**src/rtl/regfile_2r1w_if.sv**
```systemverilog
// Bus bundle for regfile_2r1w: one write port, two read ports and the clear handshake.
interface regfile_2r1w_if #(
    parameter int DATA_W = 8,
    parameter int ADDR_W = 3
);
    logic              we;
    logic [ADDR_W-1:0] wa;
    logic [DATA_W-1:0] wd;
    logic              re0;
    logic [ADDR_W-1:0] ra0;
    logic [DATA_W-1:0] rd0;
    logic              rv0;
    logic              re1;
    logic [ADDR_W-1:0] ra1;
    logic [DATA_W-1:0] rd1;
    logic              rv1;
    logic              clr;
    logic              busy;

    modport master (
        output we, wa, wd, re0, ra0, re1, ra1, clr,
        input  rd0, rv0, rd1, rv1, busy
    );

    modport slave (
        input  we, wa, wd, re0, ra0, re1, ra1, clr,
        output rd0, rv0, rd1, rv1, busy
    );
endinterface

```
**src/rtl/regfile_2r1w.sv**
```systemverilog
// Parametrised 2-read/1-write register file with registered reads, same-cycle
// write bypass, optional hard-wired zero entry and a one-entry-per-cycle clear.
module regfile_2r1w #(
    parameter int DATA_W   = 8,
    parameter int DEPTH    = 8,
    parameter int ADDR_W   = $clog2(DEPTH),
    parameter bit ZERO_REG = 1'b0
) (
    input  logic             clk,
    input  logic             rst,
    regfile_2r1w_if.slave    bus
);
    typedef enum logic {IDLE, CLEAR} state_e;

    localparam logic [ADDR_W:0]   DEPTH_C = (ADDR_W+1)'(DEPTH);
    localparam logic [ADDR_W-1:0] LAST_C  = ADDR_W'(DEPTH - 1);

    state_e            state_q, state_d;
    logic [ADDR_W-1:0] cnt_q, cnt_d;
    logic [DATA_W-1:0] mem_q [DEPTH];
    logic [DATA_W-1:0] rd0_q, rd0_d, rd1_q, rd1_d;
    logic              rv0_q, rv0_d, rv1_q, rv1_d;
    logic              wr_en, rd0_en, rd1_en, clr_en;

    // Addresses beyond DEPTH (non power-of-two depths) and the zero entry are not storage.
    function automatic logic addr_ok(input logic [ADDR_W-1:0] a);
        return ({1'b0, a} < DEPTH_C) && !(ZERO_REG && (a == '0));
    endfunction

    always_ff @(posedge clk) begin
        if (rst) begin
            state_q <= IDLE;
            cnt_q   <= '0;
        end else begin
            state_q <= state_d;
            cnt_q   <= cnt_d;
        end
    end

    always_comb begin
        state_d = state_q;
        cnt_d   = cnt_q;
        case (state_q)
            IDLE: begin
                if (bus.clr) begin
                    state_d = CLEAR;
                    cnt_d   = '0;
                end
            end
            CLEAR: begin
                if (cnt_q == LAST_C) begin
                    state_d = IDLE;
                    cnt_d   = '0;
                end else begin
                    cnt_d = cnt_q + ADDR_W'(1);
                end
            end
            default: begin
                state_d = IDLE;
                cnt_d   = '0;
            end
        endcase
    end

    always_comb begin
        clr_en   = (state_q == CLEAR);
        wr_en    = (state_q == IDLE) && !bus.clr && bus.we && addr_ok(bus.wa);
        rd0_en   = (state_q == IDLE) && !bus.clr && bus.re0;
        rd1_en   = (state_q == IDLE) && !bus.clr && bus.re1;
        bus.busy = clr_en;
        bus.rd0  = rd0_q;
        bus.rv0  = rv0_q;
        bus.rd1  = rd1_q;
        bus.rv1  = rv1_q;
    end

    always_ff @(posedge clk) begin
        if (rst) begin
            mem_q <= '{default: '0};
        end else if (clr_en) begin
            mem_q[cnt_q] <= '0;
        end else if (wr_en) begin
            mem_q[bus.wa] <= bus.wd;
        end
    end

    // Read data: illegal address gives zero, a matching legal write is forwarded.
    always_comb begin
        rd0_d = rd0_q;
        rv0_d = 1'b0;
        if (rd0_en) begin
            rv0_d = 1'b1;
            if (!addr_ok(bus.ra0))                  rd0_d = '0;
            else if (wr_en && (bus.wa == bus.ra0))  rd0_d = bus.wd;
            else                                    rd0_d = mem_q[bus.ra0];
        end
    end

    always_comb begin
        rd1_d = rd1_q;
        rv1_d = 1'b0;
        if (rd1_en) begin
            rv1_d = 1'b1;
            if (!addr_ok(bus.ra1))                  rd1_d = '0;
            else if (wr_en && (bus.wa == bus.ra1))  rd1_d = bus.wd;
            else                                    rd1_d = mem_q[bus.ra1];
        end
    end

    always_ff @(posedge clk) begin
        if (rst) begin
            rd0_q <= '0;
            rv0_q <= 1'b0;
            rd1_q <= '0;
            rv1_q <= 1'b0;
        end else begin
            rd0_q <= rd0_d;
            rv0_q <= rv0_d;
            rd1_q <= rd1_d;
            rv1_q <= rv1_d;
        end
    end
endmodule

```
**src/flat_wrapper.sv**
```systemverilog
// flat-port wrapper written by rule: the top's interface ports become plain ports
module regfile_2r1w_flat 
#(
    parameter int DATA_W   = 8,
    parameter int DEPTH    = 8,
    parameter int ADDR_W   = $clog2(DEPTH),
    parameter bit ZERO_REG = 1'b0
)
  (clk, rst, bus_we, bus_wa, bus_wd, bus_re0, bus_ra0, bus_re1, bus_ra1, bus_clr, bus_rd0, bus_rv0, bus_rd1, bus_rv1, bus_busy);
  regfile_2r1w_if #(.DATA_W(DATA_W), .ADDR_W(ADDR_W)) bus_i ();
  input  logic clk;
  input  logic rst;
  input wire logic [$bits(bus_i.we)-1:0] bus_we;
  input wire logic [$bits(bus_i.wa)-1:0] bus_wa;
  input wire logic [$bits(bus_i.wd)-1:0] bus_wd;
  input wire logic [$bits(bus_i.re0)-1:0] bus_re0;
  input wire logic [$bits(bus_i.ra0)-1:0] bus_ra0;
  input wire logic [$bits(bus_i.re1)-1:0] bus_re1;
  input wire logic [$bits(bus_i.ra1)-1:0] bus_ra1;
  input wire logic [$bits(bus_i.clr)-1:0] bus_clr;
  output wire logic [$bits(bus_i.rd0)-1:0] bus_rd0;
  output wire logic [$bits(bus_i.rv0)-1:0] bus_rv0;
  output wire logic [$bits(bus_i.rd1)-1:0] bus_rd1;
  output wire logic [$bits(bus_i.rv1)-1:0] bus_rv1;
  output wire logic [$bits(bus_i.busy)-1:0] bus_busy;
  assign bus_i.we = bus_we;
  assign bus_i.wa = bus_wa;
  assign bus_i.wd = bus_wd;
  assign bus_i.re0 = bus_re0;
  assign bus_i.ra0 = bus_ra0;
  assign bus_i.re1 = bus_re1;
  assign bus_i.ra1 = bus_ra1;
  assign bus_i.clr = bus_clr;
  assign bus_rd0 = bus_i.rd0;
  assign bus_rv0 = bus_i.rv0;
  assign bus_rd1 = bus_i.rd1;
  assign bus_rv1 = bus_i.rv1;
  assign bus_busy = bus_i.busy;
  regfile_2r1w #(.DATA_W(DATA_W), .DEPTH(DEPTH), .ADDR_W(ADDR_W), .ZERO_REG(ZERO_REG)) u_core (.clk(clk), .rst(rst), .bus(bus_i));
endmodule
```
**config.mk**
```make
export PLATFORM = ihp-sg13g2
export DESIGN_NAME = regfile_2r1w_flat
export DESIGN_NICKNAME = d
export VERILOG_FILES = /design/src/rtl/regfile_2r1w_if.sv /design/src/rtl/regfile_2r1w.sv /design/src/flat_wrapper.sv
export SDC_FILE = /design/constraint.sdc
export NUM_CORES = 1
export LEC_CHECK = 0
export ABC_AREA = 1
export BUFFER_PORTS_ARGS = -buffer_cell sg13g2_buf_2
export CAP_MARGIN = 10
export CORE_ASPECT_RATIO = 0.75
export CORE_UTILIZATION = 45
export DETAILED_ROUTE_END_ITERATION = 8
export GPL_TIMING_DRIVEN = 0
export HOLD_SLACK_MARGIN = 0.03
export PLACE_DENSITY_LB_ADDON = 0.15
export SYNTH_ARGS = -nofsm -noshare
export SYNTH_HDL_FRONTEND = slang
export SYNTH_SLANG_ARGS = --single-unit
```
**constraint.sdc**
```tcl
create_clock -name clk -period 1.3 [get_ports clk]
set_input_delay 0.13 -clock clk [delete_from_list [all_inputs] [get_ports clk]]
set_output_delay 0.13 -clock clk [all_outputs]
set_load 0.02 [all_outputs]
```
==> results of run 1 <==
what timing repair did:
| item | in CTS | in global routing |
|---|---|---|
| resized for setup | 19 | 19 |
| pin swaps | 1 | 9 |
| hold endpoints to repair | 1 | 0 |
| hold buffers | 1 | 0 |
| setup buffers | 1 | 3 |
| endpoints found under the setup margin | 72 | 57 |
stage by stage:
step / instance area (µm²) / std cells / hold slack [ns]
floorplan: 9840 / 753 / 0.252
global placement: 10100 / 784 / 0.303
finish: 11500 / 858 / 0.0747
detailed placement: 10400 / 826 / 0.303
CTS: 11300 / 855 / 0.0475
global route: 11500 / 858 / 0.0658
worst max-delay path: stages:
cell,delay [ns]
buf_4,0.07
buf_1,0.17
inv_2,0.12
buf_2,0.14
buf_1,0.23
nand3_1,0.19
nand3_1,0.08
nand3_1,0.12
nand2_1,0.10
a21oi_2,0.07
layout make-up:
cell class              count  area share [%]
inverters                  47            2.67
multi-input cells         495            39.0
flip-flops and latches     86            36.8
clock buffers              17            6.54
plain buffers              39            2.91
clock inverters            10           0.475
tie cells                  86            5.44
repair buffers             78            6.24
sequential cells by signal (all words and copies together), names as in the netlist:
name / count
u_core.mem_q: 64
u_core.bus.rd0: 8
u_core.bus.rd1: 8
u_core.cnt_q: 3
u_core.bus.busy: 1
u_core.bus.rv0: 1
u_core.bus.rv1: 1
power breakdown:
| part | total, W | switching (W) | internal (W) |
|---|---|---|---|
| Combinational | 0.000575 | 0.000408 | 0.000167 |
| Clock | 0.00277 | 0.000901 | 0.00186 |
| Sequential | 0.00365 | 0.0000174 | 0.00363 |
| Total | 0.00699 | 0.00133 | 0.00567 |
worst min-delay path by stage:
stage | endpoint | slack, ns | cells past startpoint | startpoint
detailed placement | u_core.bus.rd1[4] | 0.30 | 2 | u_core.bus.rd1[4]
global route | u_core.bus.rd0[0] | 0.07 | 3 | bus_wd[0]
floorplan | u_core.bus.rv0 | 0.25 | 2 | bus_re0
global placement | u_core.bus.rd1[1] | 0.30 | 2 | u_core.bus.rd1[1]
CTS | u_core.bus.rd0[5] | 0.05 | 3 | bus_wd[5]
finish | u_core.bus.rd0[7] | 0.07 | 3 | bus_wd[7]
synthesized netlist by cell type:
| master | count |
|---|---|
| a21oi_2 | 12 |
| nand3_1 | 104 |
| nor3_1 | 13 |
| nand2_1 | 133 |
| buf_2 | 20 |
| inv_4 | 9 |
| tiehi | 1 |
| xnor2_1 | 6 |
| nor2_1 | 79 |
| a22oi_1 | 65 |
| nor2_2 | 11 |
| dfrbpq_1 | 86 |
| nand2_2 | 7 |
| a221oi_1 | 1 |
| inv_1 | 38 |
| buf_1 | 17 |
| buf_4 | 2 |
| o21ai_1 | 12 |
| nor4_1 | 4 |
| nand2b_1 | 16 |
| a21oi_1 | 32 |
metal layers:
layer	vias to the layer above	part of all wire, %	routed length (µm)
Metal1	2628	-	-
Metal2	2375	43	11400
Metal3	345	46	12200
Metal4	29	8.4	2210
Metal5	-	1.8	472
cell families (layout without fill, tap and decap cells):
logic type,Yosys count,count (layout)
DFF,86,86
other,1,86
xor gates and xnor gates,6,6
AOI/OAI and AO/OA,122,122
buffers and inverters,86,191
and+or+nand+nor,367,367
==> impl_results.md, run 1 <==
- Status: finished with violations
- Failing checks: max-fanout violations
- Metal2 global-route usage: roughly a quarter
- FF-to-FF setup slack: 0.06 ns
- I/O pin total: 42
- Total of max-cap violations: 0
- Syn Area/Cell: around 14 µm²
- Total Routing Usage GR: 11.0%
- Most area-hungry cell type in the Yosys netlist: dfrbpq_1
- N_diodes: 0
- Worst reg2reg path depth: 5
- Fin. Hold Viols: 0
- Xor/xnor cell area share of the yosys netlist: less than 1%
- Metal4 GRT Util: less than 1%
- Largest cells by area after synthesis: dfrbpq_1 (46%), nand2_1 (10%), nand3_1 (10%)
- IO Port Bufs: 31
- Simple-gate share of the synthesized area: between 30% and 40%
- Clk slew on worst S/H paths: 0.03 ns
- Critical Path RT: 1.47 ns
- Ratio of cells with drive above 1 in the final layout: around 17%
- Main combinational cell family by area after synthesis: simple AND/OR/NAND/NOR gates
- Number of CTS-inserted buffers: 17
- First-pass GRT wire length: approximately 38000 µm
- CP startpoint: bus_ra1[0]
- GRT Metal3 Usage: between 10% and 20%
- Die area: approximately 32000 µm²
- CTS tree: done
- Minimum clock period: between 1 and 1.5 ns
- Vias in the first global route: ~5200
- Max Fclk: around 0.8 GHz
- Die extent in y: between 150 and 200 µm
- Fin util: between 50% and 60%
- Worst skew pair latency: around 0.30 ns
- Mux contribution to synthesized area: 0%
- Final period util: between 90% and 100%
- Total power: 0.00699 W
- Well Taps: 0
- Leakage: ~580 nW
- Mapped Cells: around 670
- Multi-input logic area: 4470 µm²
- DR iter-0 viols: ~430
- Min-Delay Path Class: input port to flop
- CP endpoint kind: flop
- Nets: 873
- Bufs on Longest Clock Path: 2
- Number of max-fanout violations in the final report: 1
- Post-synthesis compound-gate area fraction: around 14%
- Initial antenna violation count: 0
- Area grow syn2layout: 24.2%
- Fillers: 1118
- DR vias: approximately 5400
- Sequential area share after synthesis: 45.7%
- Critical Path Start Type: input port
- Commonest non-fill, non-tap cell in the layout: nand2_1
- Least-Margin Pin Slew: ~0.37 ns
- Crit path max fanout: 8
- DP HPWL: between 20000 and 25000 µm
- Drt pass-1 iters: 4
- Register area: about 4200 µm²
- Post-route ant nets: 0
- Max-slew headroom: between 80% and 90%
- Synth cell types: 21
- Power density over cell area: between 600 and 700 nW/µm²
- Root buf cell: buf_8
- Final setup violation count: 0
- Yosys reg bits: 86
- Commonest non-fill, non-tap cells in the layout: nand2_1 (125), nand3_1 (104), tiehi (86)
- Initial core utilization: approximately 46%
- Vias per cell: around 6.3
- Largest net degree at the start of global routing: 17
- DR WL/cell: just over 30 µm
- Max-slew violation count: 0
- DRT Wirelength: 26200 µm
- Clk sinks: between 80 and 90
- Yosys warning count: 1
- FP Rows: 32
- Gpl congestion: around 0.54
- Crit path DAT: around 1.4 ns
- Top-area cell type share of the netlist area: a little under half
- Post-Syn Area: around 9000 µm²
- Critical path type: input port to flop
- Max IR drop VDD: 9570 µV
- H-tree levels: 4
- Setup WS pre-CTS: -0.280 ns
- Reg2reg end: u_core.mem_q[3]
- Final worst slack: approximately 0.048 ns
- Residual DRC: 0
- Grt ovf: 0
- GR peak layer: Metal2
- Core Footprint: approximately 20000 µm²
- Post-Route Skew: 0.00620 ns
- Die X: 200 µm
- Reg2reg start: u_core.bus.busy
- Crit path to: u_core.bus.rd1[4]
- Setup TNS: 0 ns
Note: power is estimated with default switching activity, not from simulation.
==> inputs of run 2 (changes only) <==
Settings changed: CORE_UTILIZATION 45 to 40, CTS_CLUSTER_SIZE set to 4, GPL_ROUTABILITY_DRIVEN set to 0.
==> run 2 against run 1 <==
The run still ends with max-fanout violations unresolved. Die area rose by 10%. Global-route usage fell by 0.96 points. Final cell count rose by 0.12%. Hold slack improved by 0.0014 ns. Via count fell by 1.1%.
==> impl_results.md, run 2 (synthesis gave the netlist of run 1 again) <==
- Final setup violation count: 0 (unchanged)
- Least-Margin Pin Slew: 0.352 ns (-0.0188 ns)
- I/O pin total: 42 (unchanged)
- DR WL/cell: 30.3 µm (-0.62%)
- Largest net degree at the start of global routing: 17 (unchanged)
- Fin util: 51.2% (-6.4 points)
- Critical path type: input port to flop
- Slowest stage cell, crit path: buf_1
- Multi-input logic area: 4460 µm² (-0.16%)
- FP Rows: 34 (+6.3%)
- Register area: 4210 µm² (about the same)
- Total Routing Usage GR: 9.99% (-0.96 points)
- Vias per cell: 6.19 (-1.2%)
- CP cell instances: buf_4, buf_1, inv_2, buf_2, buf_1, nand3_1, nand3_1, nand3_1, nand2_1, a21oi_2
- Fillers: 1328 (+19%)
- Commonest non-fill, non-tap cell in the layout: nand2_1
- Worst skew pair latency: 0.31 ns (about the same)
- Top reg by flops: u_core.mem_q
- Post-route ant nets: 0 (unchanged)
- Initial antenna violation count: 0 (unchanged)
- N_diodes: 0 (unchanged)
- Grt ovf: 0 (unchanged)
- Leakage: 736 nW (+27%)
- Residual DRC: 0 (unchanged)
- FF-to-FF setup slack: 0.09 ns (+0.03 ns)
- DR vias: 5317 (-1.1%)
- DRT Wirelength: 26100 µm (-0.51%)
- Area grow syn2layout: 24.5%
- Critical Path Start Type: input port
- Initial core utilization: 41.1% (-5.2 points)
- Number of CTS-inserted buffers: 17 (unchanged)
- Max IR drop VDD: 13800 µV (+44%)
- Die X: 210 µm (+5.0%)
- Min-Delay Path Class: input port to flop
- Clk slew on worst S/H paths: 0.03 ns (about the same)
- Status: finished with violations
- Vias in the first global route: 5293 (+1.4%)
- CP endpoint kind: flop
- Largest register FFs: 64 (unchanged)
- Max Fclk: 0.817 GHz (+2.4%)
- IO Port Bufs: 31 (unchanged)
- Reg2reg start: u_core.bus.busy
- Crit path to: u_core.bus.rd1[4]
- Well Taps: 0 (unchanged)
- Total of max-cap violations: 0 (unchanged)
- Fin. Hold Viols: 0 (unchanged)
- Core Footprint: 22500 µm² (+13%)
- Drt pass-1 iters: 4 (unchanged)
- H-tree levels: 4 (unchanged)
- Critical Path RT: 1.47 ns (about the same)
- First-pass GRT wire length: 38400 µm (+0.34%)
- DP HPWL: 20500 µm (+0.24%)
- Post-Route Skew: 0.0122 ns (+0.00604 ns)
- Ratio of cells with drive above 1 in the final layout: 16.5% (-0.14 points)
- Final worst slack: 0.0768 ns (+0.0292 ns)
- Max-slew headroom: 86.0% (+0.75 points)
- Worst reg2reg path depth: 10 (+5)
- Power density over cell area: 607 nW/µm² (-0.49%)
- Final period util: 94.1% (-2.2 points)
- Bufs on Longest Clock Path: 2 (unchanged)
- Nets: 874 (+0.11%)
- Setup TNS: 0 ns (unchanged)
- Reg2reg end: u_core.mem_q[53]
- Minimum clock period: 1.22 ns (-0.0292 ns)
- Clk sinks: 86 (unchanged)
- Crit path max fanout: 8 (unchanged)
- Crit path DAT: 1.39 ns (-0.03 ns)
- Root buf cell: buf_8
- Commonest non-fill, non-tap cells in the layout: nand2_1 (127), nand3_1 (104), dfrbpq_1 (86), tiehi (86), nor2_1 (71)
- Total power: 0.00697 W (-0.25%)
- Die extent in y: 167 µm (+4.7%)
- Failing checks: max-fanout violations
- Worst path max stage delay: 0.23 ns (about the same)
- DR iter-0 viols: 435 (+0.46%)
- Max-slew violation count: 0 (unchanged)
- Most used cell, CP: nand3_1
- CTS tree: done
- Number of max-fanout violations in the final report: 1 (unchanged)
- Die area: 35000 µm² (+10%)
- CP startpoint: bus_ra1[0]
- Setup WS pre-CTS: -0.261 ns (+0.0193 ns)
-- run 2: how the worst min path moves through the flow --
stage / start / endpoint / slack, ns / cells past startpoint
floorplan: bus_re0 / u_core.bus.rv0 / 0.25 / 2
global placement: u_core.bus.rd1[0] / u_core.bus.rd1[0] / 0.30 / 2
detailed placement: u_core.bus.rd1[0] / u_core.bus.rd1[0] / 0.31 / 2
CTS: bus_re0 / u_core.bus.rv0 / 0.03 / 3
global route: bus_wd[7] / u_core.bus.rd0[7] / 0.05 / 3
finish: bus_wd[7] / u_core.bus.rd0[7] / 0.08 / 3
-- run 2: metal layers --
metal   wire (µm)  up-vias  part of all wire (%)  track usage, %
Metal1          -     2627                     -               -
Metal5        693        -                   2.7           0.850
Metal2      11300     2384                    43            21.9
Metal3      12200      276                    47            16.8
Metal4       1890       30                   7.2           0.860
-- run 2: worst max-delay path: cells and delay by family --
family,cells,cell delay (ns)
AND/OR/NAND/NOR,4,0.48
AO/OA/AOI/OAI,1,0.07
buffers and inverters,5,0.72
-- run 2: where the power goes --
| part | total [W] | switching, W | internal [W] |
|---|---|---|---|
| Sequential | 0.00365 | 0.0000177 | 0.00363 |
| Clock | 0.00275 | 0.000881 | 0.00186 |
| Combinational | 0.000578 | 0.000407 | 0.000171 |
| Total | 0.00697 | 0.00131 | 0.00567 |
-- run 2: per-stage QoR --
stage	hold slack [ns]	std cells	cell area, µm²
global route	0.0527	859	11500
floorplan	0.252	753	9840
finish	0.0762	859	11500
global placement	0.303	784	10100
CTS	0.0315	854	11300
detailed placement	0.307	826	10400
-- run 2: repair_timing --
| action | CTS | global route |
|---|---|---|
| setup endpoints to repair | 71 | 62 |
| endpoints found under the hold margin | 0 | 1 |
| resized for setup | 17 | 21 |
| setup buffers | 1 | 4 |
| hold buffers | 0 | 1 |
| pin swaps | 1 | 13 |
-- run 2: area by class of cell --
cell class                      instances  area share (%)
Multi-Input combinational cell        495            38.8
Sequential cell                        86            36.7
Clock buffer                           17            6.52
Timing Repair Buffer                   79            6.52
Tie cell                               86            5.43
Buffer                                 39            2.91
Inverter                               47            2.68
Clock inverter                         10           0.474
==> inputs of run 3 (changes only) <==
Settings changed: PLACE_DENSITY_LB_ADDON 0.15 to not set.
==> run 3 against run 2 <==
The run still ends with max-fanout violations unresolved. Critical path depth unchanged. Clock power is essentially flat. Non-clock buffer count down 1. Clock-buffer cell count unchanged. Routed wire length grew 1.8%. Core utilization is 0.26 points lower. First-iteration DRC count up 22%. Global-route usage is 0.069 points higher. Total power increased by 0.14%. Critical path type unchanged. Critical endpoint is now u_core.bus.rd1[5]. Largest cell class unchanged. Largest power group unchanged.
==> impl_results.md, run 3 (synthesis gave the netlist of run 1 again) <==
- Status: finished with violations
- Failing checks: max-fanout violations
- Top reg by flops: u_core.mem_q
- Total Routing Usage GR: 10.1% (+0.069 points)
- FF-to-FF setup slack: 0.05 ns (-0.04 ns)
- Metal3 Wirelength: 12300 µm (+1.2%)
- Largest net degree at the start of global routing: 17 (unchanged)
- Final period util: 99.6% (+5.5 points)
- Fillers: 1343 (+1.1%)
- Fin. Hold Viols: 0 (unchanged)
- Area grow syn2layout: 23.9%
- Critical Path RT: 1.47 ns (about the same)
- Die area: 35000 µm² (unchanged)
- Least-Margin Pin Slew: 0.358 ns (+0.00669 ns)
- Number of max-fanout violations in the final report: 1 (unchanged)
- Critical Path Start Type: input port
- DR vias: 5507 (+3.6%)
- CTS tree: done
- Design area: 11400 µm² (-0.51%)
- Setup WS pre-CTS: -0.323 ns (-0.0619 ns)
- Power density over cell area: 611 nW/µm² (+0.65%)
- Reg2reg end: u_core.bus.rd1[6]
- DRT Metal2 WL: 11400 µm (+0.35%)
- Register area: 4210 µm² (unchanged)
- Post-route ant nets: 0 (unchanged)
- Worst hold slack: 0.0741 ns (-0.00202 ns)
- Minimum clock period: 1.29 ns (+0.0710 ns)
- IO Port Bufs: 31 (unchanged)
- Post-Route Skew: 0.00910 ns (-0.00314 ns)
- Initial antenna violation count: 0 (unchanged)
- DR WL/cell: 30.9 µm (+1.9%)
- Bufs on Longest Clock Path: 2 (unchanged)
- Core Footprint: 22500 µm² (unchanged)
- Total of max-cap violations: 0 (unchanged)
- Min-Delay Path Class: input port to flop
- Grt ovf: 0 (unchanged)
- Well Taps: 0 (unchanged)
- Max-slew headroom: 85.7% (-0.27 points)
- Crit path max fanout: 8 (unchanged)
- Max Fclk: 0.773 GHz (-5.5%)
- Multi-input logic area: 4440 µm² (-0.41%)
- Max IR drop VDD: 16500 µV (+19%)
- DP HPWL: 20900 µm (+1.8%)
- Final worst slack: 0.00570 ns (-0.0710 ns)
- Largest register FFs: 64 (unchanged)
- Worst skew pair latency: 0.30 ns (about the same)
- Max-slew violation count: 0 (unchanged)
- Reg2reg start: u_core.bus.busy
- Residual DRC: 0 (unchanged)
- DR iter-0 viols: 532 (+22%)
- First-pass GRT wire length: 39000 µm (+1.4%)
- Final setup violation count: 0 (unchanged)
- Worst reg2reg path depth: 8 (-2)
- FP Rows: 34 (unchanged)
- Root buf cell: buf_8
- Nets: 873 (-0.11%)
- Metal4 wire length: 2080 µm (+10%)
- Drt pass-1 iters: 4 (unchanged)
- RSZ-0062 raised after global routing: true
- CP endpoint kind: flop
- Clk slew on worst S/H paths: 0.03 ns (about the same)
- N_diodes: 0 (unchanged)
- Crit path to: u_core.bus.rd1[5]
- H-tree levels: 4 (unchanged)
- Number of CTS-inserted buffers: 17 (unchanged)
- Die extent in y: 167 µm (unchanged)
- Clk sinks: 86 (unchanged)
- Critical path type: input port to flop
- Crit path DAT: 1.47 ns (+0.08 ns)
- CP startpoint: bus_ra1[0]
- Fin util: 50.9% (-0.26 points)
- Ratio of cells with drive above 1 in the final layout: 15.7% (-0.80 points)
- Die X: 210 µm (unchanged)
- Area of placed instances: 10400 µm² (unchanged)
- Setup TNS: 0 ns (unchanged)
- DRT Wirelength: 26500 µm (+1.8%)
- I/O pin total: 42 (unchanged)
- Vias per cell: 6.42 (+3.7%)
- Commonest non-fill, non-tap cells in the layout: nand2_1 (129), nand3_1 (104), dfrbpq_1 (86), tiehi (86), nor2_1 (71)
- Leakage: 738 nW (+0.28%)
- Commonest non-fill, non-tap cell in the layout: nand2_1
- Vias in the first global route: 5356 (+1.2%)
- Initial core utilization: 41.1% (unchanged)
-- run 3: changes by cell type in the layout (fill, tap and decap cells not counted), sizes merged --
cell / previous run / this run
buf: 134 / 133
-- run 3: final cells by class --
class | instances | area share [%]
multi-input combinational | 495 | 38.8
sequential | 86 | 36.9
clock buffer | 17 | 6.55
timing repair buffer | 78 | 6.24
tie | 86 | 5.46
buffer | 39 | 2.92
inverter | 47 | 2.67
clock inverter | 10 | 0.476
-- run 3: repair_timing --
action / CTS / global route
hold buffers: 1 / 0
setup buffers: 1 / 3
hold endpoints to repair: 1 / 0
gates resized for setup: 20 / 13
pin swaps: 2 / 7
endpoints found under the setup margin: 67 / 58
-- run 3: per-layer routing --
layer	vias up	track usage [%]	share of wire [%]
Metal1	2627	-	-
Metal2	2489	22.1	43
Metal3	360	17.2	46
Metal4	31	0.569	7.8
Metal5	-	0.800	2.9
-- run 3: how the worst min path moves through the flow --
stage          cells after the start                end              start  slack, ns
4_1_cts                            3  u_core.bus.rd0[1]          bus_wd[1]       0.05
6_report                           3  u_core.bus.rd0[0]          bus_wd[0]       0.07
3_3_place_gp                       2  u_core.bus.rd1[2]  u_core.bus.rd1[2]       0.30
5_1_grt                            3  u_core.bus.rd0[7]          bus_wd[7]       0.06
2_1_floorplan                      2     u_core.bus.rv0            bus_re0       0.25
3_5_place_dp                       2  u_core.bus.rd1[7]  u_core.bus.rd1[7]       0.31
-- run 3: where the power goes --
| group | internal (W) | switching [W] | total [W] |
|---|---|---|---|
| Combinational | 0.000164 | 0.000412 | 0.000576 |
| Sequential | 0.00363 | 0.0000175 | 0.00365 |
| Clock | 0.00187 | 0.000892 | 0.00276 |
| Total | 0.00566 | 0.00132 | 0.00698 |
-- run 3: per-stage QoR --
step / std cells / total power (W)
6_report: 858 / 0.00698
4_1_cts: 855 / 0.00699
3_5_place_dp: 826 / 0.00421
2_1_floorplan: 753 / 0.00400
3_3_place_gp: 784 / 0.00417
5_1_grt: 858 / 0.00715
-- run 3: critical path: stages --
cell,delay (ns)
buf_4,0.06
buf_1,0.16
inv_1,0.19
buf_2,0.16
buf_1,0.24
nand3_1,0.20
nand3_1,0.09
nand3_1,0.11
nand2_1,0.07
a21oi_2,0.06
